Note: the PDK is modified. The flow below ran on ASAP7 with modified .lib files, in which the cells' delays, pin capacitances and power were randomly rescaled. The results are therefore not those of the original ASAP7. The other PDK files (.lef, .gds, wire RC) are unchanged.

===== src/rtl/vid_mem_arbiter.sv =====
// vid_mem_arbiter: shares a single-port pixel RAM between display line prefetch and a host port.
//   pixclk, rst_n            : clock, async active-low reset
//   frame_start, line_req    : video timing pulses (rewind frame / fetch next line)
//   fetch_busy, overrun      : prefetch in progress / sticky line_req-while-busy flag
//   lb_bank, lb_wr_*         : ping-pong line buffer write port
//   host_*                   : host valid/ready request port with 1-cycle read return
//   mem_*                    : single-port RAM, 1-cycle read latency
module vid_mem_arbiter #(
    parameter int ADDR_W  = 15,
    parameter int DATA_W  = 16,
    parameter int H_WORDS = 160,
    parameter int V_LINES = 120
) (
    input  logic              pixclk,
    input  logic              rst_n,
    input  logic              frame_start,
    input  logic              line_req,
    output logic              fetch_busy,
    output logic              lb_bank,
    output logic              lb_wr_en,
    output logic [9:0]        lb_wr_addr,
    output logic [DATA_W-1:0] lb_wr_data,
    output logic              overrun,
    input  logic              host_valid,
    output logic              host_ready,
    input  logic              host_we,
    input  logic [ADDR_W-1:0] host_addr,
    input  logic [DATA_W-1:0] host_wdata,
    output logic              host_rvalid,
    output logic [DATA_W-1:0] host_rdata,
    output logic [ADDR_W-1:0] mem_addr,
    output logic              mem_we,
    output logic [DATA_W-1:0] mem_wdata,
    input  logic [DATA_W-1:0] mem_rdata
);
    localparam int LC_W = $clog2(V_LINES + 1);
    localparam logic [9:0] LAST = 10'(H_WORDS - 1);
    localparam logic [LC_W-1:0] LAST_LINE = LC_W'(V_LINES - 1);
    typedef enum logic [1:0] {IDLE, FETCH, DRAIN} state_t;
    state_t state, state_nxt;
    logic [9:0] k;
    logic [ADDR_W-1:0] base;
    logic [LC_W-1:0] line_cnt;
    logic fs_pend;
    logic accept;
    always_ff @(posedge pixclk or negedge rst_n) begin
        if (!rst_n) state <= IDLE;
        else state <= state_nxt;
    end
    always_comb begin
        state_nxt  = state;
        fetch_busy = 1'b0;
        host_ready = 1'b0;
        mem_addr   = host_addr;
        mem_wdata  = host_wdata;
        case (state)
            IDLE: begin
                host_ready = !line_req;
                state_nxt  = line_req ? FETCH : IDLE;
            end
            FETCH: begin
                fetch_busy = 1'b1;
                mem_addr   = base + ADDR_W'(k);
                state_nxt  = (k == LAST) ? DRAIN : FETCH;
            end
            DRAIN: begin
                fetch_busy = 1'b1;
                state_nxt  = IDLE;
            end
            default: state_nxt = IDLE;
        endcase
        accept = host_valid && host_ready;
        mem_we = accept && host_we;
    end
    // Read data is presented straight from the RAM in the cycle it returns;
    // gating keeps these at zero whenever no write/return is in flight.
    assign lb_wr_data = lb_wr_en ? mem_rdata : '0;
    assign host_rdata = host_rvalid ? mem_rdata : '0;
    always_ff @(posedge pixclk or negedge rst_n) begin
        if (!rst_n) begin
            k           <= '0;
            base        <= '0;
            line_cnt    <= '0;
            fs_pend     <= 1'b0;
            lb_bank     <= 1'b0;
            lb_wr_en    <= 1'b0;
            lb_wr_addr  <= '0;
            overrun     <= 1'b0;
            host_rvalid <= 1'b0;
        end else begin
            k           <= (state == FETCH && k != LAST) ? k + 10'd1 : '0;
            lb_wr_en    <= state == FETCH;
            lb_wr_addr  <= k;
            host_rvalid <= accept && !host_we;
            overrun     <= frame_start ? 1'b0 : (overrun | (line_req & fetch_busy));
            // Base must stay stable while a line is being fetched, so a
            // mid-fetch frame_start is remembered and applied at completion.
            if (state == DRAIN) begin
                lb_bank  <= ~lb_bank;
                fs_pend  <= 1'b0;
                base     <= (fs_pend || frame_start || line_cnt == LAST_LINE) ? '0 : base + ADDR_W'(H_WORDS);
                line_cnt <= (fs_pend || frame_start || line_cnt == LAST_LINE) ? '0 : line_cnt + 1'b1;
            end else if (frame_start) begin
                fs_pend  <= fetch_busy;
                base     <= fetch_busy ? base : '0;
                line_cnt <= fetch_busy ? line_cnt : '0;
            end
        end
    end
endmodule


===== config.mk =====
export PLATFORM = asap7
export DESIGN_NAME = vid_mem_arbiter
export DESIGN_NICKNAME = d
export VERILOG_FILES = /design/src/rtl/vid_mem_arbiter.sv
export SDC_FILE = /design/constraint.sdc
export NUM_CORES = 1
export LEC_CHECK = 0
export BUFFER_PORTS_ARGS = -buffer_cell BUFx4_ASAP7_75t_R
export CAP_MARGIN = 25
export CORE_ASPECT_RATIO = 0.75
export CORE_UTILIZATION = 40
export CORNER = TC
export DETAILED_ROUTE_END_ITERATION = 10
export PLACE_DENSITY = 0.69
export SETUP_SLACK_MARGIN = 2.0
export SYNTH_ARGS = -nofsm -noshare
export SYNTH_HDL_FRONTEND = slang
export SYNTH_SLANG_ARGS = --single-unit
export TC_NLDM_LIB_FILES = /design/modified/asap7sc7p5t_AO_RVT_TT_nldm_211120.lib /design/modified/asap7sc7p5t_INVBUF_RVT_TT_nldm_220122.lib /design/modified/asap7sc7p5t_OA_RVT_TT_nldm_211120.lib /design/modified/asap7sc7p5t_SIMPLE_RVT_TT_nldm_211120.lib /design/modified/asap7sc7p5t_SEQ_RVT_TT_nldm_220123.lib

===== constraint.sdc =====
# times in ps, capacitances in fF
create_clock -name pixclk -period 455 [get_ports pixclk]
set_input_delay 68.25 -clock pixclk [delete_from_list [all_inputs] [get_ports pixclk]]
set_output_delay 68.25 -clock pixclk [all_outputs]
set_load 0.5 [all_outputs]

===== asap7_excerpts/config.mk =====
# From asap7/config.mk (excerpt)
# The design's config.mk overrides what is set with ?=.
export DONT_USE_CELLS          = *x1p*_ASAP7* *xp*_ASAP7*
export DONT_USE_CELLS          += SDF* ICG*
export PLACE_DENSITY ?= 0.60
export MIN_ROUTING_LAYER       ?= M2
export MIN_CLK_ROUTING_LAYER   ?= M4
export MAX_ROUTING_LAYER       ?= M7

===== asap7_excerpts/tech.lef =====
# From asap7/lef/asap7_tech_1x_201209.lef (excerpt)
LAYER M2
  TYPE ROUTING ;
  DIRECTION HORIZONTAL ;
  WIDTH 0.018 ;
  PITCH 0.045 0.036 ;
END M2
LAYER M3
  TYPE ROUTING ;
  DIRECTION VERTICAL ;
  PITCH 0.036 ;
  WIDTH 0.018 ;
END M3
LAYER M4
  TYPE ROUTING ;
  DIRECTION HORIZONTAL ;
  PITCH 0.048 ;
  WIDTH 0.024 ;
END M4
LAYER M5
  TYPE ROUTING ;
  DIRECTION VERTICAL ;
  PITCH 0.048 ;
  WIDTH 0.024 ;
END M5
LAYER M6
  TYPE ROUTING ;
  DIRECTION HORIZONTAL ;
  PITCH 0.064 ;
  WIDTH 0.032 ;
END M6
LAYER M7
  TYPE ROUTING ;
  DIRECTION VERTICAL ;
  PITCH 0.064 ;
  WIDTH 0.032 ;
  TYPE ROUTING ;
  DIRECTION VERTICAL ;
END M7
# From asap7/lef/asap7sc7p5t_28_R_1x_220121a.lef (excerpt)
SITE asap7sc7p5t
  CLASS CORE ;
  SIZE 0.054 BY 0.270 ;
END asap7sc7p5t

===== asap7_excerpts/setRC.tcl =====
# From asap7/setRC.tcl (excerpt)
# Resistance in kohm and capacitance in fF, per um of wire. Final timing uses extracted values instead.
set_layer_rc -layer M2 -resistance 4.62311E-02 -capacitance 1.84542E-01
set_layer_rc -layer M3 -resistance 3.63251E-02 -capacitance 1.53955E-01
set_layer_rc -layer M4 -resistance 2.03083E-02 -capacitance 1.89434E-01
set_layer_rc -layer M5 -resistance 1.93005E-02 -capacitance 1.71593E-01
set_layer_rc -layer M6 -resistance 1.18619E-02 -capacitance 1.76146E-01
set_layer_rc -layer M7 -resistance 1.25311E-02 -capacitance 1.47030E-01
set_wire_rc -signal -resistance 3.23151E-02 -capacitance 1.73323E-01
set_wire_rc -clock -resistance 5.13971E-02 -capacitance 1.44549E-01

===== asap7_excerpts/modified/cells.lib =====
/* modified .lib: these are not the original PDK's values */
/* An excerpt, not the whole library; the values are the modified ones that the flow read. Cells:
   for some kinds of gate, the type with the most total area after synthesis (run 1). It also covers
   part of the worst setup path after synthesis (run 1). Delay tables are given for some arcs of
   that path, cut to the rows and columns near its slews and loads. Where several tables fit an
   arc's edges, the slowest sets its delay; tables that set no delay on this path are left out. The
   other tables are samples, cut to their first index points. All files have the units and
   conditions of the first. Other cells, attributes and tables are omitted. */
/* /design/modified/asap7sc7p5t_AO_RVT_TT_nldm_211120.lib (modified) */
library (asap7sc7p5t_AO_RVT_TT_nldm_211120) {
  delay_model : table_lookup;
  capacitive_load_unit (1,ff);
  leakage_power_unit : "1pW";
  time_unit : "1ps";
  voltage_unit : "1V";
  input_threshold_pct_fall : 50;
  input_threshold_pct_rise : 50;
  nom_voltage : 0.7;
  output_threshold_pct_fall : 50;
  output_threshold_pct_rise : 50;
  slew_lower_threshold_pct_fall : 10;
  slew_lower_threshold_pct_rise : 10;
  slew_upper_threshold_pct_fall : 90;
  slew_upper_threshold_pct_rise : 90;
  lu_table_template (delay_template_7x7_x1) {
    variable_1 : input_net_transition;
    variable_2 : total_output_net_capacitance;
  }
  cell (AO21x1_ASAP7_75t_R) {
    area : 0.08748;
    leakage_power () {
      value : 95.8531;
    }
    pin (Y) {
      direction : output;
      function : "(A1 * A2) + (B)";
      max_capacitance : 46.08;
      timing () {
        related_pin : "A2";
        timing_sense : positive_unate;
        timing_type : combinational;
        cell_fall (delay_template_7x7_x1) {
          index_1 ("10, 20");
          index_2 ("0.72, 1.44");
          values ( \
            "15.6471, 17.9726", \
            "17.9707, 20.2898" \
          );
        }
      }
    }
    pin (A1) {
      direction : input;
      capacitance : 0.461501;
      rise_capacitance : 0.461501;
      fall_capacitance : 0.454408;
    }
    pin (A2) {
      direction : input;
      capacitance : 0.473117;
      rise_capacitance : 0.473117;
      fall_capacitance : 0.472776;
    }
    pin (B) {
      direction : input;
      capacitance : 0.473712;
      rise_capacitance : 0.468543;
      fall_capacitance : 0.473712;
    }
  }
}
/* /design/modified/asap7sc7p5t_INVBUF_RVT_TT_nldm_220122.lib (modified) */
library (asap7sc7p5t_INVBUF_RVT_TT_nldm_211120) {
  lu_table_template (delay_template_7x7_x1) {
    variable_1 : input_net_transition;
    variable_2 : total_output_net_capacitance;
  }
  power_lut_template (power_template_7x7_x1) {
    variable_1 : input_transition_time;
    variable_2 : total_output_net_capacitance;
  }
  cell (BUFx2_ASAP7_75t_R) {
    area : 0.0729;
    leakage_power () {
      value : 81.8556;
    }
    pin (Y) {
      direction : output;
      function : "A";
      max_capacitance : 92.16;
      timing () {
        related_pin : "A";
        timing_sense : positive_unate;
        timing_type : combinational;
        cell_rise (delay_template_7x7_x1) {
          index_1 ("5, 10, 20");
          index_2 ("1.44, 2.88, 5.76");
          values ( \
            "13.8827, 16.6007, 21.4986", \
            "15.3399, 18.0009, 22.9885", \
            "17.9882, 20.6672, 25.5434" \
          );
        }
      }
      internal_power () {
        related_pin : "A";
        rise_power (power_template_7x7_x1) {
          index_1 ("5, 10, 20");
          index_2 ("1.44, 2.88");
          values ( \
            "0.168579, 0.176641", \
            "0.165044, 0.172436", \
            "0.157684, 0.162403" \
          );
        }
      }
    }
    pin (A) {
      direction : input;
      capacitance : 0.539622;
      rise_capacitance : 0.539622;
      fall_capacitance : 0.539572;
    }
  }
  cell (INVx1_ASAP7_75t_R) {
    area : 0.04374;
    leakage_power () {
      value : 33.2532;
    }
    pin (Y) {
      direction : output;
      function : "!A";
      max_capacitance : 46.08;
      timing () {
        related_pin : "A";
        timing_sense : negative_unate;
        timing_type : combinational;
        cell_rise (delay_template_7x7_x1) {
          index_1 ("5, 10");
          index_2 ("0.72, 1.44");
          values ( \
            "6.07829, 8.6603", \
            "7.65544, 10.222" \
          );
        }
      }
    }
    pin (A) {
      direction : input;
      capacitance : 0.52074;
      rise_capacitance : 0.52074;
      fall_capacitance : 0.520503;
    }
  }
}
/* /design/modified/asap7sc7p5t_OA_RVT_TT_nldm_211120.lib (modified) */
library (asap7sc7p5t_OA_RVT_TT_nldm_211120) {
  lu_table_template (delay_template_7x7_x1) {
    variable_1 : input_net_transition;
    variable_2 : total_output_net_capacitance;
  }
  cell (OA211x2_ASAP7_75t_R) {
    area : 0.11664;
    pin (Y) {
      direction : output;
      function : "(A1 * B * C) + (A2 * B * C)";
      max_capacitance : 92.16;
      timing () {
        related_pin : "A1";
        timing_sense : positive_unate;
        timing_type : combinational;
        cell_rise (delay_template_7x7_x1) {
          index_1 ("10, 20, 40");
          index_2 ("1.44, 2.88");
          values ( \
            "22.7789, 26.224", \
            "25.3226, 28.7553", \
            "30.0843, 33.531" \
          );
        }
      }
    }
    pin (A1) {
      direction : input;
      capacitance : 0.614996;
      rise_capacitance : 0.608735;
      fall_capacitance : 0.614996;
    }
    pin (A2) {
      direction : input;
      capacitance : 0.651304;
      rise_capacitance : 0.65098;
      fall_capacitance : 0.651304;
    }
    pin (B) {
      direction : input;
      capacitance : 0.496203;
      rise_capacitance : 0.496203;
      fall_capacitance : 0.488312;
    }
    pin (C) {
      direction : input;
      capacitance : 0.509612;
      rise_capacitance : 0.509612;
      fall_capacitance : 0.498779;
    }
  }
  cell (OAI21x1_ASAP7_75t_R) {
    area : 0.11664;
    leakage_power () {
      value : 105.064;
    }
    pin (Y) {
      direction : output;
      function : "(!A1 * !A2) + (!B)";
      max_capacitance : 46.08;
    }
    pin (A1) {
      direction : input;
      capacitance : 1.40162;
      rise_capacitance : 1.40162;
      fall_capacitance : 1.38228;
    }
    pin (A2) {
      direction : input;
      capacitance : 1.20015;
      rise_capacitance : 1.20015;
      fall_capacitance : 1.20005;
    }
    pin (B) {
      direction : input;
      capacitance : 1.57587;
      rise_capacitance : 1.57317;
      fall_capacitance : 1.57587;
    }
  }
}
/* /design/modified/asap7sc7p5t_SIMPLE_RVT_TT_nldm_211120.lib (modified) */
library (asap7sc7p5t_SIMPLE_RVT_TT_nldm_211120) {
  lu_table_template (delay_template_7x7_x1) {
    variable_1 : input_net_transition;
    variable_2 : total_output_net_capacitance;
  }
  power_lut_template (power_template_7x7_x1) {
    variable_1 : input_transition_time;
    variable_2 : total_output_net_capacitance;
  }
  cell (AND2x2_ASAP7_75t_R) {
    area : 0.08748;
    leakage_power () {
      value : 91.3695;
    }
    pin (Y) {
      direction : output;
      function : "(A * B)";
      max_capacitance : 92.16;
      internal_power () {
        related_pin : "B";
        rise_power (power_template_7x7_x1) {
          index_1 ("5, 10");
          index_2 ("1.44, 2.88, 5.76");
          values ( \
            "0.127821, 0.133608, 0.139533", \
            "0.125352, 0.131075, 0.137136" \
          );
        }
      }
    }
    pin (A) {
      direction : input;
      capacitance : 0.478493;
      rise_capacitance : 0.478493;
      fall_capacitance : 0.465402;
    }
    pin (B) {
      direction : input;
      capacitance : 0.521059;
      rise_capacitance : 0.520765;
      fall_capacitance : 0.521059;
    }
  }
  cell (AND4x1_ASAP7_75t_R) {
    area : 0.10206;
    pin (Y) {
      direction : output;
      function : "(A * B * C * D)";
      max_capacitance : 46.08;
      timing () {
        related_pin : "D";
        timing_sense : positive_unate;
        timing_type : combinational;
        cell_rise (delay_template_7x7_x1) {
          index_1 ("10, 20");
          index_2 ("0.72, 1.44, 2.88");
          values ( \
            "38.1211, 43.3211, 52.0474", \
            "40.0692, 45.2607, 53.9811" \
          );
        }
      }
    }
    pin (A) {
      direction : input;
      capacitance : 0.588674;
      rise_capacitance : 0.587528;
      fall_capacitance : 0.588674;
    }
    pin (B) {
      direction : input;
      capacitance : 0.546996;
      rise_capacitance : 0.546996;
      fall_capacitance : 0.535757;
    }
    pin (C) {
      direction : input;
      capacitance : 0.543811;
      rise_capacitance : 0.543811;
      fall_capacitance : 0.530729;
    }
    pin (D) {
      direction : input;
      capacitance : 0.562101;
      rise_capacitance : 0.562101;
      fall_capacitance : 0.549254;
    }
  }
  cell (MAJx2_ASAP7_75t_R) {
    area : 0.13122;
    leakage_power () {
      value : 151.414;
    }
    pin (Y) {
      direction : output;
      function : "(A * B) + (A * C) + (B * C)";
      max_capacitance : 92.16;
      timing () {
        related_pin : "A";
        timing_sense : positive_unate;
        timing_type : combinational;
        cell_rise (delay_template_7x7_x1) {
          index_1 ("5, 10");
          index_2 ("1.44, 2.88, 5.76");
          values ( \
            "28.7846, 33.8923, 42.5649", \
            "30.744, 35.8416, 44.5137" \
          );
        }
      }
    }
    pin (A) {
      direction : input;
      capacitance : 0.73507;
      rise_capacitance : 0.734622;
      fall_capacitance : 0.73507;
    }
    pin (B) {
      direction : input;
      capacitance : 1.38708;
      rise_capacitance : 1.37609;
      fall_capacitance : 1.38708;
    }
    pin (C) {
      direction : input;
      capacitance : 1.17958;
      rise_capacitance : 1.17958;
      fall_capacitance : 1.17856;
    }
  }
  cell (NAND2x1_ASAP7_75t_R) {
    area : 0.08748;
    leakage_power () {
      value : 50.1795;
    }
    pin (Y) {
      direction : output;
      function : "(!A) + (!B)";
      max_capacitance : 46.08;
      timing () {
        related_pin : "A";
        timing_sense : negative_unate;
        timing_type : combinational;
        cell_rise (delay_template_7x7_x1) {
          index_1 ("5, 10");
          index_2 ("0.72, 1.44");
          values ( \
            "9.54693, 12.274", \
            "11.1251, 13.9417" \
          );
        }
      }
    }
    pin (A) {
      direction : input;
      capacitance : 0.960478;
      rise_capacitance : 0.960478;
      fall_capacitance : 0.925352;
    }
    pin (B) {
      direction : input;
      capacitance : 0.960621;
      rise_capacitance : 0.959178;
      fall_capacitance : 0.960621;
    }
  }
  cell (NOR2x1_ASAP7_75t_R) {
    area : 0.08748;
    leakage_power () {
      value : 64.8296;
    }
    pin (Y) {
      direction : output;
      function : "(!A * !B)";
      max_capacitance : 46.08;
      timing () {
        related_pin : "A";
        timing_sense : negative_unate;
        timing_type : combinational;
        cell_rise (delay_template_7x7_x1) {
          index_1 ("5, 10, 20");
          index_2 ("0.72, 1.44");
          values ( \
            "9.8759, 12.8614", \
            "11.4759, 14.4849", \
            "14.0162, 17.3645" \
          );
        }
      }
    }
    pin (A) {
      direction : input;
      capacitance : 1.02139;
      rise_capacitance : 0.983018;
      fall_capacitance : 1.02139;
    }
    pin (B) {
      direction : input;
      capacitance : 1.03752;
      rise_capacitance : 1.03752;
      fall_capacitance : 1.035;
    }
  }
  cell (OR3x1_ASAP7_75t_R) {
    area : 0.08748;
    leakage_power () {
      value : 39.5146;
    }
    pin (Y) {
      direction : output;
      function : "(A) + (B) + (C)";
      max_capacitance : 46.08;
      timing () {
        related_pin : "A";
        timing_sense : positive_unate;
        timing_type : combinational;
        cell_rise (delay_template_7x7_x1) {
          index_1 ("5, 10, 20");
          index_2 ("0.72, 1.44, 2.88");
          values ( \
            "16.3648, 20.1289, 27.2823", \
            "18.4259, 22.1829, 29.3476", \
            "21.9621, 25.7283, 32.9008" \
          );
        }
      }
    }
    pin (A) {
      direction : input;
      capacitance : 0.520528;
      rise_capacitance : 0.520528;
      fall_capacitance : 0.518683;
    }
    pin (B) {
      direction : input;
      capacitance : 0.486695;
      rise_capacitance : 0.476734;
      fall_capacitance : 0.486695;
    }
    pin (C) {
      direction : input;
      capacitance : 0.486946;
      rise_capacitance : 0.476056;
      fall_capacitance : 0.486946;
    }
  }
  cell (TIEHIx1_ASAP7_75t_R) {
    area : 0.04374;
    leakage_power () {
      value : 0.561173;
    }
    pin (H) {
      direction : output;
      function : "1";
    }
  }
  cell (XNOR2x2_ASAP7_75t_R) {
    area : 0.16038;
    pin (Y) {
      direction : output;
      function : "(A * B) + (!A * !B)";
      max_capacitance : 92.16;
      timing () {
        related_pin : "B";
        timing_sense : negative_unate;
        timing_type : combinational;
        when : "!A";
        cell_fall (delay_template_7x7_x1) {
          index_1 ("5, 10, 20, 40");
          index_2 ("1.44, 2.88");
          values ( \
            "37.5425, 41.5622", \
            "39.1744, 43.157", \
            "42.062, 46.0713", \
            "46.378, 50.382" \
          );
        }
      }
    }
    pin (A) {
      direction : input;
      capacitance : 0.992108;
      rise_capacitance : 0.987761;
      fall_capacitance : 0.992108;
    }
    pin (B) {
      direction : input;
      capacitance : 0.959155;
      rise_capacitance : 0.959155;
      fall_capacitance : 0.852485;
    }
  }
  cell (XOR2x2_ASAP7_75t_R) {
    area : 0.16038;
    leakage_power () {
      value : 112.469;
    }
    pin (Y) {
      direction : output;
      function : "(A * !B) + (!A * B)";
      max_capacitance : 92.16;
      timing () {
        related_pin : "B";
        timing_sense : negative_unate;
        timing_type : combinational;
        when : "A";
        cell_rise (delay_template_7x7_x1) {
          index_1 ("40, 80, 160");
          index_2 ("1.44, 2.88");
          values ( \
            "47.9773, 52.2188", \
            "57.2018, 61.3686", \
            "70.3408, 74.5366" \
          );
        }
      }
    }
    pin (A) {
      direction : input;
      capacitance : 0.939254;
      rise_capacitance : 0.85593;
      fall_capacitance : 0.939254;
    }
    pin (B) {
      direction : input;
      capacitance : 0.991472;
      rise_capacitance : 0.991472;
      fall_capacitance : 0.983624;
    }
  }
}
/* /design/modified/asap7sc7p5t_SEQ_RVT_TT_nldm_220123.lib (modified) */
library (asap7sc7p5t_SEQ_RVT_TT_nldm_220123) {
  lu_table_template (delay_template_7x7) {
    variable_1 : input_net_transition;
    variable_2 : total_output_net_capacitance;
  }
  power_lut_template (passive_power_template_7x1) {
    variable_1 : input_transition_time;
  }
  cell (DFFASRHQNx1_ASAP7_75t_R) {
    area : 0.37908;
    leakage_power () {
      value : 147.163;
    }
    pin (QN) {
      direction : output;
      function : "IQN";
      max_capacitance : 46.08;
      timing () {
        related_pin : "CLK";
        timing_sense : non_unate;
        timing_type : rising_edge;
        cell_fall (delay_template_7x7) {
          index_1 ("5, 10");
          index_2 ("2.88, 5.76, 11.52");
          values ( \
            "61.1667, 73.3872, 93.0566", \
            "62.7403, 74.9608, 94.6345" \
          );
        }
      }
    }
    pin (CLK) {
      direction : input;
      capacitance : 0.499931;
      rise_capacitance : 0.499931;
      fall_capacitance : 0.497984;
      internal_power () {
        when : "(!D * !RESETN * !SETN * !QN)";
        rise_power (passive_power_template_7x1) {
          index_1 ("5, 10");
          values ( \
            "0.205601, 0.203363" \
          );
        }
      }
    }
    pin (D) {
      direction : input;
      capacitance : 0.606613;
      rise_capacitance : 0.606613;
      fall_capacitance : 0.603455;
    }
    pin (RESETN) {
      direction : input;
      capacitance : 0.798973;
      rise_capacitance : 0.798973;
      fall_capacitance : 0.79631;
    }
    pin (SETN) {
      direction : input;
      capacitance : 1.16581;
      rise_capacitance : 1.16342;
      fall_capacitance : 1.16581;
    }
    ff (IQN,IQNN) {
      clear : "!SETN";
      clocked_on : "CLK";
      next_state : "!D";
      preset : "!RESETN";
    }
  }
}

The following results are with the modified .lib, not the original.
**After elaboration in Yosys (flattened, before gate mapping)**

Index checks and enable logic that the tools add are counted.

- Register bits: 49
- Input port bits: 53
- Output and inout port bits: 80

- $add $sub $neg: 4
- Equal/unequal tests: 6
- Mux-type cells: 20
- Bitwise operators: 3
- Reductions and logical operators: 12

Operators by type and width:

| cell | number |
|---|---|
| $mux 15 | 5 |
| $mux 16 | 2 |
| $mux 7 | 4 |
| $add 15x10->15 | 1 |
| $add 15x8->15 const B | 1 |
| $add 10x1->10 const B | 1 |
| $eq 10x8->1 const B | 1 |
| $mux 10 | 1 |
| $ne 10x8->1 const B | 1 |
| $add 7x1->7 const B | 1 |
| $eq 7x7->1 const B | 1 |
| $mux 1 | 6 |
| $logic_and 1x1->1 | 4 |
| $pmux 2 s2 | 1 |
| $eq 2x1->1 const B | 1 |
| $eq 2x2->1 const B | 1 |
| $logic_not 1->1 | 2 |
| $logic_not 2->1 | 1 |
| $logic_or 1x1->1 | 2 |
| $mux 2 | 1 |
| $ne 2x1->1 const B | 1 |
| $reduce_and 2->1 | 1 |
| $reduce_bool 2->1 | 1 |
| $reduce_or 2->1 | 1 |
| 3 further kinds | 3 |

**Longest topological paths before layout**

Gate-level depths: netlist (run 1).

- Depth in word-level cells: 6
- Gate-level depth with buffers: 7
- Gate-level depth less buffers: 6

**Worst setup path after synthesis (run 1)**

Ideal clock, no wire load.

- Path kind: register -> output
- Start point: register k[8]
- End point: output mem_addr[12]
- Arrival time: 251.0 ps
- Data required time: 386.8 ps
- Setup slack: 135.8 ps
- Stages on the path, launching flop included: 6
- Buffers on the path: 0
- Cells stage by stage: DFFASRHQNx1 XOR2x2 AND4x1 OA211x2 XNOR2x2 AO21x1

- Longest elaborated chain between the ends: 2

Ends and longest elaborated chain:

| element | RTL line | source |
|---|---|---|
| start, declared | 41 | `logic [9:0] k;` |
| start signal, assigned | 91 | `k <= (state == FETCH && k != LAST) ? k + 10'd1 : '0;` |
| $add 15x10->15 | 63 | `mem_addr = base + ADDR_W'(k);` |
| $mux 15 | 56 | `case (state)` |
| end, declared | 31 | `output logic [ADDR_W-1:0] mem_addr,` |

No other way between the ends.

**Worst setup path after layout (run 1)**

- Start point: register base[8]
- End point: output mem_addr[12]

- Longest elaborated chain between the ends: 2

Ends and longest elaborated chain:

| element | RTL line | source |
|---|---|---|
| start, declared | 42 | `logic [ADDR_W-1:0] base;` |
| start signal, assigned | 101 | `base <= (fs_pend \|\| frame_start \|\| line_cnt == LAST_LINE) ? '0 : base + ADDR_W'(H_WORDS);` |
| start signal, assigned | 105 | `base <= fetch_busy ? base : '0;` |
| $add 15x10->15 | 63 |  |
| $mux 15 | 56 |  |

No other way between the ends.

**Cells and area after synthesis (run 1), for the excerpt's cell types**

Instances and area:

| cell | number | total area (µm²) |
|---|---|---|
| DFFASRHQNx1 | 44 | 16.680 |
| AND2x2 | 48 | 4.199 |
| BUFx2 | 32 | 2.333 |
| AO21x1 | 24 | 2.100 |
| INVx1 | 43 | 1.881 |
| XOR2x2 | 9 | 1.443 |
| NAND2x1 | 16 | 1.400 |
| XNOR2x2 | 8 | 1.283 |
| OR3x1 | 12 | 1.050 |
| OAI21x1 | 8 | 0.933 |
| OA211x2 | 4 | 0.467 |
| AND4x1 | 3 | 0.306 |
| NOR2x1 | 3 | 0.262 |
| MAJx2 | 1 | 0.131 |
| TIEHIx1 | 1 | 0.044 |
| types not in the excerpt (15) | 61 | 6.299 |
| all cells | 317 | 40.809 |

**Slew, load and delay along the worst setup path after synthesis (run 1)**

Ideal clock, no wire load.

- Path kind: register -> output
- Clock arrival at the launching flip-flop: 0.0 ps

Arcs:

| cell | timing arc | edge in and out | slew at the input (ps) | fanout | load (fF) | cell delay (ps) |
|---|---|---|---|---|---|---|
| DFFASRHQNx1 | CLK->QN | rise->fall | 0.0 | 7 | 4.59 | 66.8 |
| XOR2x2 | B->Y | fall->rise | 44.6 | 3 | 2.38 | 51.8 |
| AND4x1 | D->Y | rise->rise | 19.0 | 3 | 2.62 | 52.2 |
| OA211x2 | A1->Y | rise->rise | 38.5 | 1 | 0.96 | 28.6 |
| XNOR2x2 | B->Y | rise->fall | 10.5 | 1 | 0.47 | 36.7 |
| AO21x1 | A2->Y | fall->fall | 10.0 | 1 | 0.50 | 14.9 |

- Arrival time: 251.0 ps
- Data required time: 386.8 ps
- Setup slack: 135.8 ps

The following results are with the modified .lib, not the original.
==> results_dict.tcl, run 1 <==
set metrics [dict create \
    cts_buffers 5 \
    place_area_um2 52.4 \
    track_usage_pct 6.78 \
    ctsResizeCount 0 \
    grt_remaining_overflow 0 \
    via_per_inst 6.14 \
    rsz0062_at_grt "false" \
    clk_latency_ps 46 \
    drt-m2-wl_um 310 \
    drive_above_1_share_pct 44.7 \
    timing.hold.ws_ps 34.1 \
    clk_pin_slew_worst_paths_ps 22 \
    fin_crit_sh_pct 89.6 \
    synth-seq-area-share_pct 40.9 \
    synth_comb_area_leader "simple AND/OR/NAND/NOR gates" \
    critPathCaptureType "output pin" \
    finClkSkew_ps 3.25 \
    status "finished, final reports clean" \
    drt_iter0_drc 80 \
    required_ps 387 \
    synth_top_area_share_pct 40.9 \
    drt_first_pass_iters 2 \
    route.m3.wl_um 374 \
    post-dp-hpwl_um 654 \
    area_delta_synth_final_pct 30.2 \
    ys_types 30 \
    wl_per_cell_um 1.67 \
    syn_area_um2 40.8 \
    final_cell_mix "105 x BUFx4, 48 x AND2x2, 44 x INVx1, 44 x DFFASRHQNx1, 44 x TIEHIx1" \
    cts_tree "built" \
    wl_um 836 \
    synth-xor-area-share_pct 7.11 \
    cp-start-kind "flip-flop" \
    final_max_slew_viol_count 0 \
    setup.worst_path.start "base[8]" \
    yosys_warnings 1 \
    htreeDepth 2 \
    setup_viol 0 \
    worstPathMaxFanout 7 \
    synth_compound_area_share_pct 13.0 \
    p_per_area_nw_per_um2 4430 \
    maxSlewHeadroom_pct 69.0 \
    root_buffer "BUFx4" \
    fin_crit_ps 408 \
    layout_commonest_cell "BUFx4" \
    finalInstanceArea_um2 53.1 \
    postCtsSetupBuffers 0 \
    criticalPathCategory "reg2out" \
    hold_path_class "in2async" \
    yosysTopAreaCell "DFFASRHQNx1" \
    clockBufferDepth 2 \
    r2r-end "base[13]" \
    coreArea_um2 100 \
    routabilityCongestion 0.563 \
    top_layer "M6" \
    nets 488 \
    grt_start_max_net_pins 45 \
    vdd_ir_drop_max_mv 1.47 \
    start_util_pct 40.7 \
    syn_avg_cell_area_um2 0.129 \
    final.setup.tns_ps 0 \
    crit_end "mem_addr[12]" \
    fp.dieW_um 13.7 \
    reg2reg_from "base[5]" \
    drc_errors 0 \
    worstRegToRegCells 5 \
    worst_pin_slew_ps 99.2 \
    rows 32 \
    synth_fa_ha_area_share_pct 0.322 \
    dieArea_um2 147 \
    postLayoutCoreUtil_pct 53.0 \
    place_ws_ps 101 \
    timing.fmax_mhz 2450 \
    syn_inst 317 \
    detail-route-antenna-nets 0 \
    vias 3070 \
    critPathArrivalTime_ps 339 \
    regToRegSetupSlack_ps 126 \
    fin_ws_ps 47.4 \
    ctsHoldBuffers 0 \
    cts_sinks 44 \
    yosys.area_share.simple_pct 27.8 \
    ys_ff_latch 44 \
    finalHoldViolations 0 \
    die_y_um 10.7 \
    yosys-top-cells-area "DFFASRHQNx1 41%, AND2x2 10%, AND3x1 6.0%" \
    grt_pass1_wl_um 1310 \
    antenna_cells 0 \
    portBuffers 100 \
    io_pins 133 \
    m4_length_um 116 \
    p_leak_uw 0.0285 \
    grt_pass1_vias 2951 \
    drv_cap 0 \
]
## synth_stat cells (all sizes together)
library cell	n
NAND2	16
BUF	34
AO22	2
MAJ	1
OAI21	8
AND5	1
AND2	50
OA22	2
OA211	4
OR3	12
XOR2	9
AND4	3
OA21	5
DFFASRHQN	44
AO21	24
AOI21	1
OR5	2
OAI22	2
XNOR2	9
OR2	6
AO31	1
NOR2	3
OR4	5
AO32	1
TIEHI	1
INV	43
AND3	28
## through the flow
stage	total power, uW	std cells
2_1_floorplan	131	360
3_3_place_gp	176	492
3_5_place_dp	177	492
4_1_cts	237	500
5_1_grt	245	500
6_report	236	500
## report_power, final
group          leakage [uW]  switching, uW  internal [uW]
combinational        0.0246           36.6           55.7
sequential          0.00340           9.57           73.2
clock              0.000491           39.1           21.4
total                0.0285           85.3            150
## how the worst min path moves through the flow
stage | from | endpoint | slack [ps]
2_1_floorplan | rst_n | base[10] | 49
3_3_place_gp | k[2] | lb_wr_addr[2] | 53
3_5_place_dp | k[2] | lb_wr_addr[2] | 53
4_1_cts | rst_n | base[14] | 36
5_1_grt | rst_n | line_cnt[5] | 35
6_report | rst_n | line_cnt[6] | 34
## sequential cells by signal, summed over array words and instances, names as in the netlist
| name | cells |
|---|---|
| lb_bank | 1 |
| k | 10 |
| state | 2 |
| host_rvalid | 1 |
| base | 10 |
| overrun | 1 |
| fs_pend | 1 |
| line_cnt | 7 |
| lb_wr_addr | 10 |
| lb_wr_en | 1 |
## cell type report
type                            instances  area (um2)
Timing Repair Buffer                  102        10.4
Sequential cell                        44        16.7
Clock buffer                            5       0.510
Fill cell                             565        47.2
Inverter                               43        1.88
Clock inverter                          3       0.204
Tie cell                               44        1.92
Multi-Input combinational cell        195        19.7
Tap cell                               64        1.87
## routing by layer
metal  up-vias  GRT usage, %
M1        1192             -
M2        1601          15.3
M3         205          13.5
M4          60          2.41
M5          12          1.73
M6           0         0.266
M7           -             0
## critical path, cell delays in order, from the launching register on
cell and delay (ps):
DFFASRHQNx1 79, XOR2x2 53, AND4x1 57, OA211x2 31
XNOR2x2 37, AO21x1 16, BUFx4 20
## logic make-up after synthesis
family                     Yosys count
DFF                                 44
adders and majority gates            1
AOI/OAI and AO/OA                   50
xor gates and xnor gates            18
buffers and inverters               77
other                                1
and+or+nand+nor                    126
Note: power is estimated with default switching activity, not from simulation.
==> run 2: changes to the inputs <==
- CORE_UTILIZATION: 40 -> 50
- PLACE_DENSITY: 0.69 -> 0.82
The following results are with the modified .lib, not the original.
==> run 2 against run 1 <==
Combinational power down 1%. First-iteration DRC count down 6.3%. Count of clock-buffer cells in the layout unchanged. Final area down 0.77%. Worst setup slack worse by 1.1 ps. Register-to-register slack worse by 2 ps. Die area down 17%. Sequential share of layout area up 0.24 points. Critical endpoint is now mem_addr[13]. Largest power group unchanged.
==> results_dict.tcl, run 2 (synthesis gave the netlist of run 1 again) <==
set metrics [dict create \
    status "finished, final reports clean" \
    area_delta_synth_final_pct 29.2 \
    root_buffer "BUFx2" \
    hold_path_class "in2async" \
    htreeDepth 2 \
    finalHoldViolations 0 \
    place_area_um2 52.1 \
    fin_crit_sh_pct 89.8 \
    crit_buf_inv 1 \
    cp_top_family "XOR/XNOR gates" \
    grt_start_max_net_pins 45 \
    p_int_uw 142 \
    worst_pin_slew_ps 109 \
    clk_pin_slew_worst_paths_ps 35 \
    worst-path-stages 6 \
    instances_no_fill 491 \
    drv_cap 0 \
    rsz0062_at_grt "false" \
    p_per_area_nw_per_um2 4320 \
    grt_pass1_wl_um 1330 \
    nets 487 \
    post-dp-hpwl_um 662 \
    postCtsSetupBuffers 0 \
    wl_um 827 \
    cp-start-kind "flip-flop" \
    switching_share_pct 37.8 \
    dieArea_um2 122 \
    finalInstanceArea_um2 52.7 \
    routabilityCongestion 0.553 \
    cts_sinks 44 \
    track_usage_pct 8.19 \
    crit_chain "XOR2x2, AND4x1, OA211x2, XNOR2x2, AO21x1, BUFx4" \
    regToRegSetupSlack_ps 123 \
    final_max_slew_viol_count 0 \
    cts_tree "built" \
    drt_iter0_drc 75 \
    critPathCaptureType "output pin" \
    rows 28 \
    vdd_ir_drop_max_mv 1.95 \
    detail-route-antenna-nets 0 \
    portBuffers 100 \
    setup_viol 0 \
    p_leak_uw 0.0283 \
    place_ws_ps 103 \
    pwr-share-comb_pct 40.1 \
    io_pins 133 \
    antenna_cells 0 \
    pwr-share-seq_pct 36.3 \
    die_y_um 9.82 \
    clockBufferDepth 2 \
    timing.fmax_mhz 2450 \
    start_util_pct 52.1 \
    criticalPathCategory "reg2out" \
    dp_cells 483 \
    required_ps 387 \
    pwr-share-clk_pct 23.6 \
    grt_pass1_vias 2801 \
    ctsHoldBuffers 0 \
    critPathArrivalTime_ps 341 \
    grt_remaining_overflow 0 \
    power.switching_uw 86.2 \
    crit_slowest_cell "DFFASRHQNx1" \
    fin_ws_ps 46.2 \
    drc_errors 0 \
    wl_per_cell_um 1.68 \
    worstRegToRegCells 5 \
    drt_first_pass_iters 3 \
    layout_commonest_cell "BUFx4" \
    clk_latency_ps 45 \
    cts_buffers 5 \
    critPathMaxStageDelay_ps 83 \
    ctsResizeCount 0 \
    worstPathMaxFanout 6 \
    drive_above_1_share_pct 44.8 \
    reg_top3 "base x10, k x10, lb_wr_addr x10" \
    vias 3107 \
    finClkSkew_ps 4.54 \
    via_per_inst 6.33 \
    coreArea_um2 78.4 \
    maxSlewHeadroom_pct 65.9 \
    fp.dieW_um 12.4 \
    final.setup.tns_ps 0 \
    final_cell_mix "100 x BUFx4, 48 x AND2x2, 44 x DFFASRHQNx1, 44 x TIEHIx1, 43 x INVx1" \
    fin_crit_ps 409 \
]
[run 2: cell types whose count changed in the layout (fill, tap and decap cells not counted)]
cell / delta
BUFx4: -5
INVx1: -1
INVx3: -1
BUFx3: -1
INVx4: +2
BUFx2: +5
[run 2: metal layers]
layer	vias to the layer above	global-route usage (%)	routed length, um	share of wire [%]
M1	1190	-	-	-
M6	0	0.0542	0	0
M4	98	2.29	78	9.4
M7	-	0	0	0
M3	208	16.7	409	49
M5	2	2.68	42	5.1
M2	1609	18.3	296	36
[run 2: power groups by stage]
stage | Clock, uW | Sequential, uW | Combinational (uW)
final | 53.8 | 82.6 | 91.5
after global routing | 57.3 | 83.4 | 96.4
after CTS | 54.3 | 82.3 | 92.1
after detailed placement | 0 | 84.6 | 91.9
after global placement | 0 | 84.4 | 90.7
after floorplan | 0 | 82.2 | 49.0
[run 2: final cells by class]
type,count,area (um2)
Fill cell,428,25.6
Tie cell,44,1.92
Inverter,43,1.88
Timing Repair Buffer,101,10.3
Clock inverter,3,0.262
Clock buffer,5,0.365
Multi-Input combinational cell,195,19.7
Sequential cell,44,16.7
Tap cell,56,1.63
[run 2: worst register-to-register path, stage delays in order (launching register included)]
cell,delay (ps)
DFFASRHQNx1,88
OA21x2,35
OR4x1,67
OR4x1,62
XOR2x2,43
AND2x4,23
[run 2: path summary, 6_finish.rpt]
kind,endpoint,start
setup reg to reg,base[13],base[5]
max in group asynchronous,lb_wr_addr[7],rst_n
min in group pixclk,host_rvalid,host_valid
setup / recovery,mem_addr[13],k[7]
hold reg to reg,lb_wr_addr[2],k[2]
hold / removal,line_cnt[2],rst_n
[run 2: metrics by stage]
stage               utilization [%]  hold WS, ps  power, uW
floorplan                         -         49.0        131
global placement               66.5         55.3        175
detailed placement             66.5         55.2        176
CTS                            67.3         32.5        229
global route                   67.3         29.3        237
finish                         67.3         29.7        228
==> run 3: changes to the inputs <==
--- a/config.mk
+++ b/config.mk
@@ -12,5 +12,5 @@
 export CORNER = TC
 export DETAILED_ROUTE_END_ITERATION = 10
-export PLACE_DENSITY = 0.82
+export PLACE_DENSITY = 0.89
 export SETUP_SLACK_MARGIN = 2.0
 export SYNTH_ARGS = -nofsm -noshare
==> constraint.sdc (replaced) <==
# times in ps, capacitances in fF
create_clock -name pixclk -period 455 [get_ports pixclk]
set_input_delay 22.75 -clock pixclk [delete_from_list [all_inputs] [get_ports pixclk]]
set_output_delay 22.75 -clock pixclk [all_outputs]
set_load 0.5 [all_outputs]
The following results are with the modified .lib, not the original.
==> run 3 against run 2 <==
Via count decreased by 0.97%. Sequential share of layout area fell by 0.25 points. Non-clock buffer count is 6 higher. Hold slack worse by 21 ps. Combinational power grew 0.8%. Core utilization up 0.54 points. Wire length shrank 2.5%.
==> results_dict.tcl, run 3 (synthesis gave the netlist of run 1 again) <==
set metrics [dict create \
    status "finished, final reports clean" \
    portBuffers 100 \
    pwr-share-clk_pct 23.9 \
    setup_viol 0 \
    regToRegSetupSlack_ps 110 \
    hold_path_class "in2reg" \
    final_max_slew_viol_count 0 \
    via_per_inst 6.19 \
    timing.fmax_mhz 2440 \
    route.m3.wl_um 385 \
    cts_sinks 44 \
    detail-route-antenna-nets 0 \
    use_m2_pct 17.5 \
    drc_errors 0 \
    rows 28 \
    power.switching_uw 86.9 \
    grt_pass1_wl_um 1290 \
    wl_per_cell_um 1.62 \
    reg2reg_from "state[0]" \
    min-delay-start "line_req" \
    wl_um 806 \
    fin_crit_ps 409 \
    final_cell_mix "100 x BUFx4, 48 x AND2x2, 44 x DFFASRHQNx1, 44 x TIEHIx1, 43 x INVx1" \
    final.setup.tns_ps 0 \
    nets 493 \
    fin_crit_sh_pct 89.9 \
    criticalPathCategory "reg2out" \
    drive_above_1_share_pct 45.6 \
    worstPathMaxFanout 18 \
    register_area_um2 16.7 \
    grt_start_max_net_pins 25 \
    drt_first_pass_iters 4 \
    setup.worst_path.start "state[0]" \
    vdd_ir_drop_max_mv 1.81 \
    start_util_pct 52.1 \
    grt_remaining_overflow 0 \
    worstRegToRegCells 6 \
    area_delta_synth_final_pct 30.3 \
    die_y_um 9.82 \
    whs_path_depth 3 \
    worst_pin_slew_ps 117 \
    track_usage_pct 7.97 \
    clk_pin_slew_worst_paths_ps 37 \
    instances_no_fill 497 \
    post-dp-hpwl_um 648 \
    rsz0062_at_grt "false" \
    io_pins 133 \
    place_ws_ps 106 \
    m4_length_um 87 \
    p_per_area_nw_per_um2 4310 \
    grt_pass1_vias 2935 \
    antenna_cells 0 \
    n_fill_cell 416 \
    coreArea_um2 78.4 \
    finalHoldViolations 0 \
    power_uw 229 \
    drv_cap 0 \
    drt_iter0_drc 66 \
    multi_input_area_um2 19.7 \
    pwr-share-seq_pct 35.9 \
    cp-start-kind "flip-flop" \
    p_int_uw 142 \
    switching_share_pct 37.9 \
    reg_top3 "base x10, k x10, lb_wr_addr x10" \
    postCtsSetupBuffers 0 \
    required_ps 432 \
    fp.dieW_um 12.4 \
    grt_use_m4_pct 2.42 \
    critPathCaptureType "output pin" \
    routabilityCongestion 0.556 \
    clk_latency_ps 46 \
    vias 3077 \
    m3_usage_pct 16.1 \
    min_to "state[0]" \
    layout_commonest_cell "BUFx4" \
    cts_buffers 5 \
    root_buffer "BUFx2" \
    dieArea_um2 122 \
    p_leak_uw 0.0285 \
    clockBufferDepth 2 \
    dp_cells 482 \
    drt-m2-wl_um 295 \
    finClkSkew_ps 5.19 \
    pwr-share-comb_pct 40.2 \
    r2r-end "overrun" \
    fin_ws_ps 45.9 \
    critPathArrivalTime_ps 386 \
    maxSlewHeadroom_pct 63.6 \
    htreeDepth 2 \
    grt_busiest_layer "M2" \
    cts_tree "built" \
]
[run 3: per-stage QoR]
stage | util (%) | cell area, um2 | hold slack (ps)
finish | 67.8 | 53.2 | 8.33
global placement | 66.4 | 52.0 | 41.8
detailed placement | 66.4 | 52.0 | 41.9
floorplan | - | 42.7 | 3.49
global route | 67.8 | 53.2 | 4.86
CTS | 67.8 | 53.2 | 7.28
[run 3: worst max path at each step]
| stage | to | slack (ps) |
|---|---|---|
| after floorplan | base[13] | 159 |
| after global placement | mem_addr[10] | 114 |
| after detailed placement | mem_addr[10] | 106 |
| after CTS | mem_addr[10] | 48 |
| after global routing | mem_addr[10] | 28 |
| final | mem_addr[10] | 46 |
[run 3: timing repair]
action | in CTS | in global routing
resized for setup | 0 | 0
hold buffers | 7 | 0
hold endpoints to repair | 46 | 0
setup endpoints to repair | 0 | 0
[run 3: final cells by class]
cell class / instances / share of cell area [%]
Tie cell: 44 / 3.62
Clock buffer: 5 / 0.686
Tap cell: 56 / 3.07
Clock inverter: 3 / 0.494
Multi-Input combinational cell: 195 / 37.1
Inverter: 43 / 3.54
Timing Repair Buffer: 107 / 20.2
Sequential cell: 44 / 31.4
[run 3: power groups by stage]
stage	sequential, uW	combinational, uW	clock [uW]
global route	83.1	97.6	58.3
finish	82.2	92.2	54.7
detailed placement	84.7	91.7	0
floorplan	82.2	49.0	0
CTS	82.4	92.9	55.2
global placement	84.4	91.1	0
[run 3: worst max-delay path: stages (launching register included)]
cell         delay [ps]
DFFASRHQNx1          78
INVx1                31
NAND2x1              63
INVx1                71
AND2x2               53
AO22x1               21
BUFx4                20
[run 3: metal layers]
metal | share of wire (%) | up-vias
M7 | 0 | -
M5 | 4.6 | 10
M3 | 48 | 204
M2 | 37 | 1597
M4 | 11 | 65
M6 | 0 | 0
M1 | - | 1201
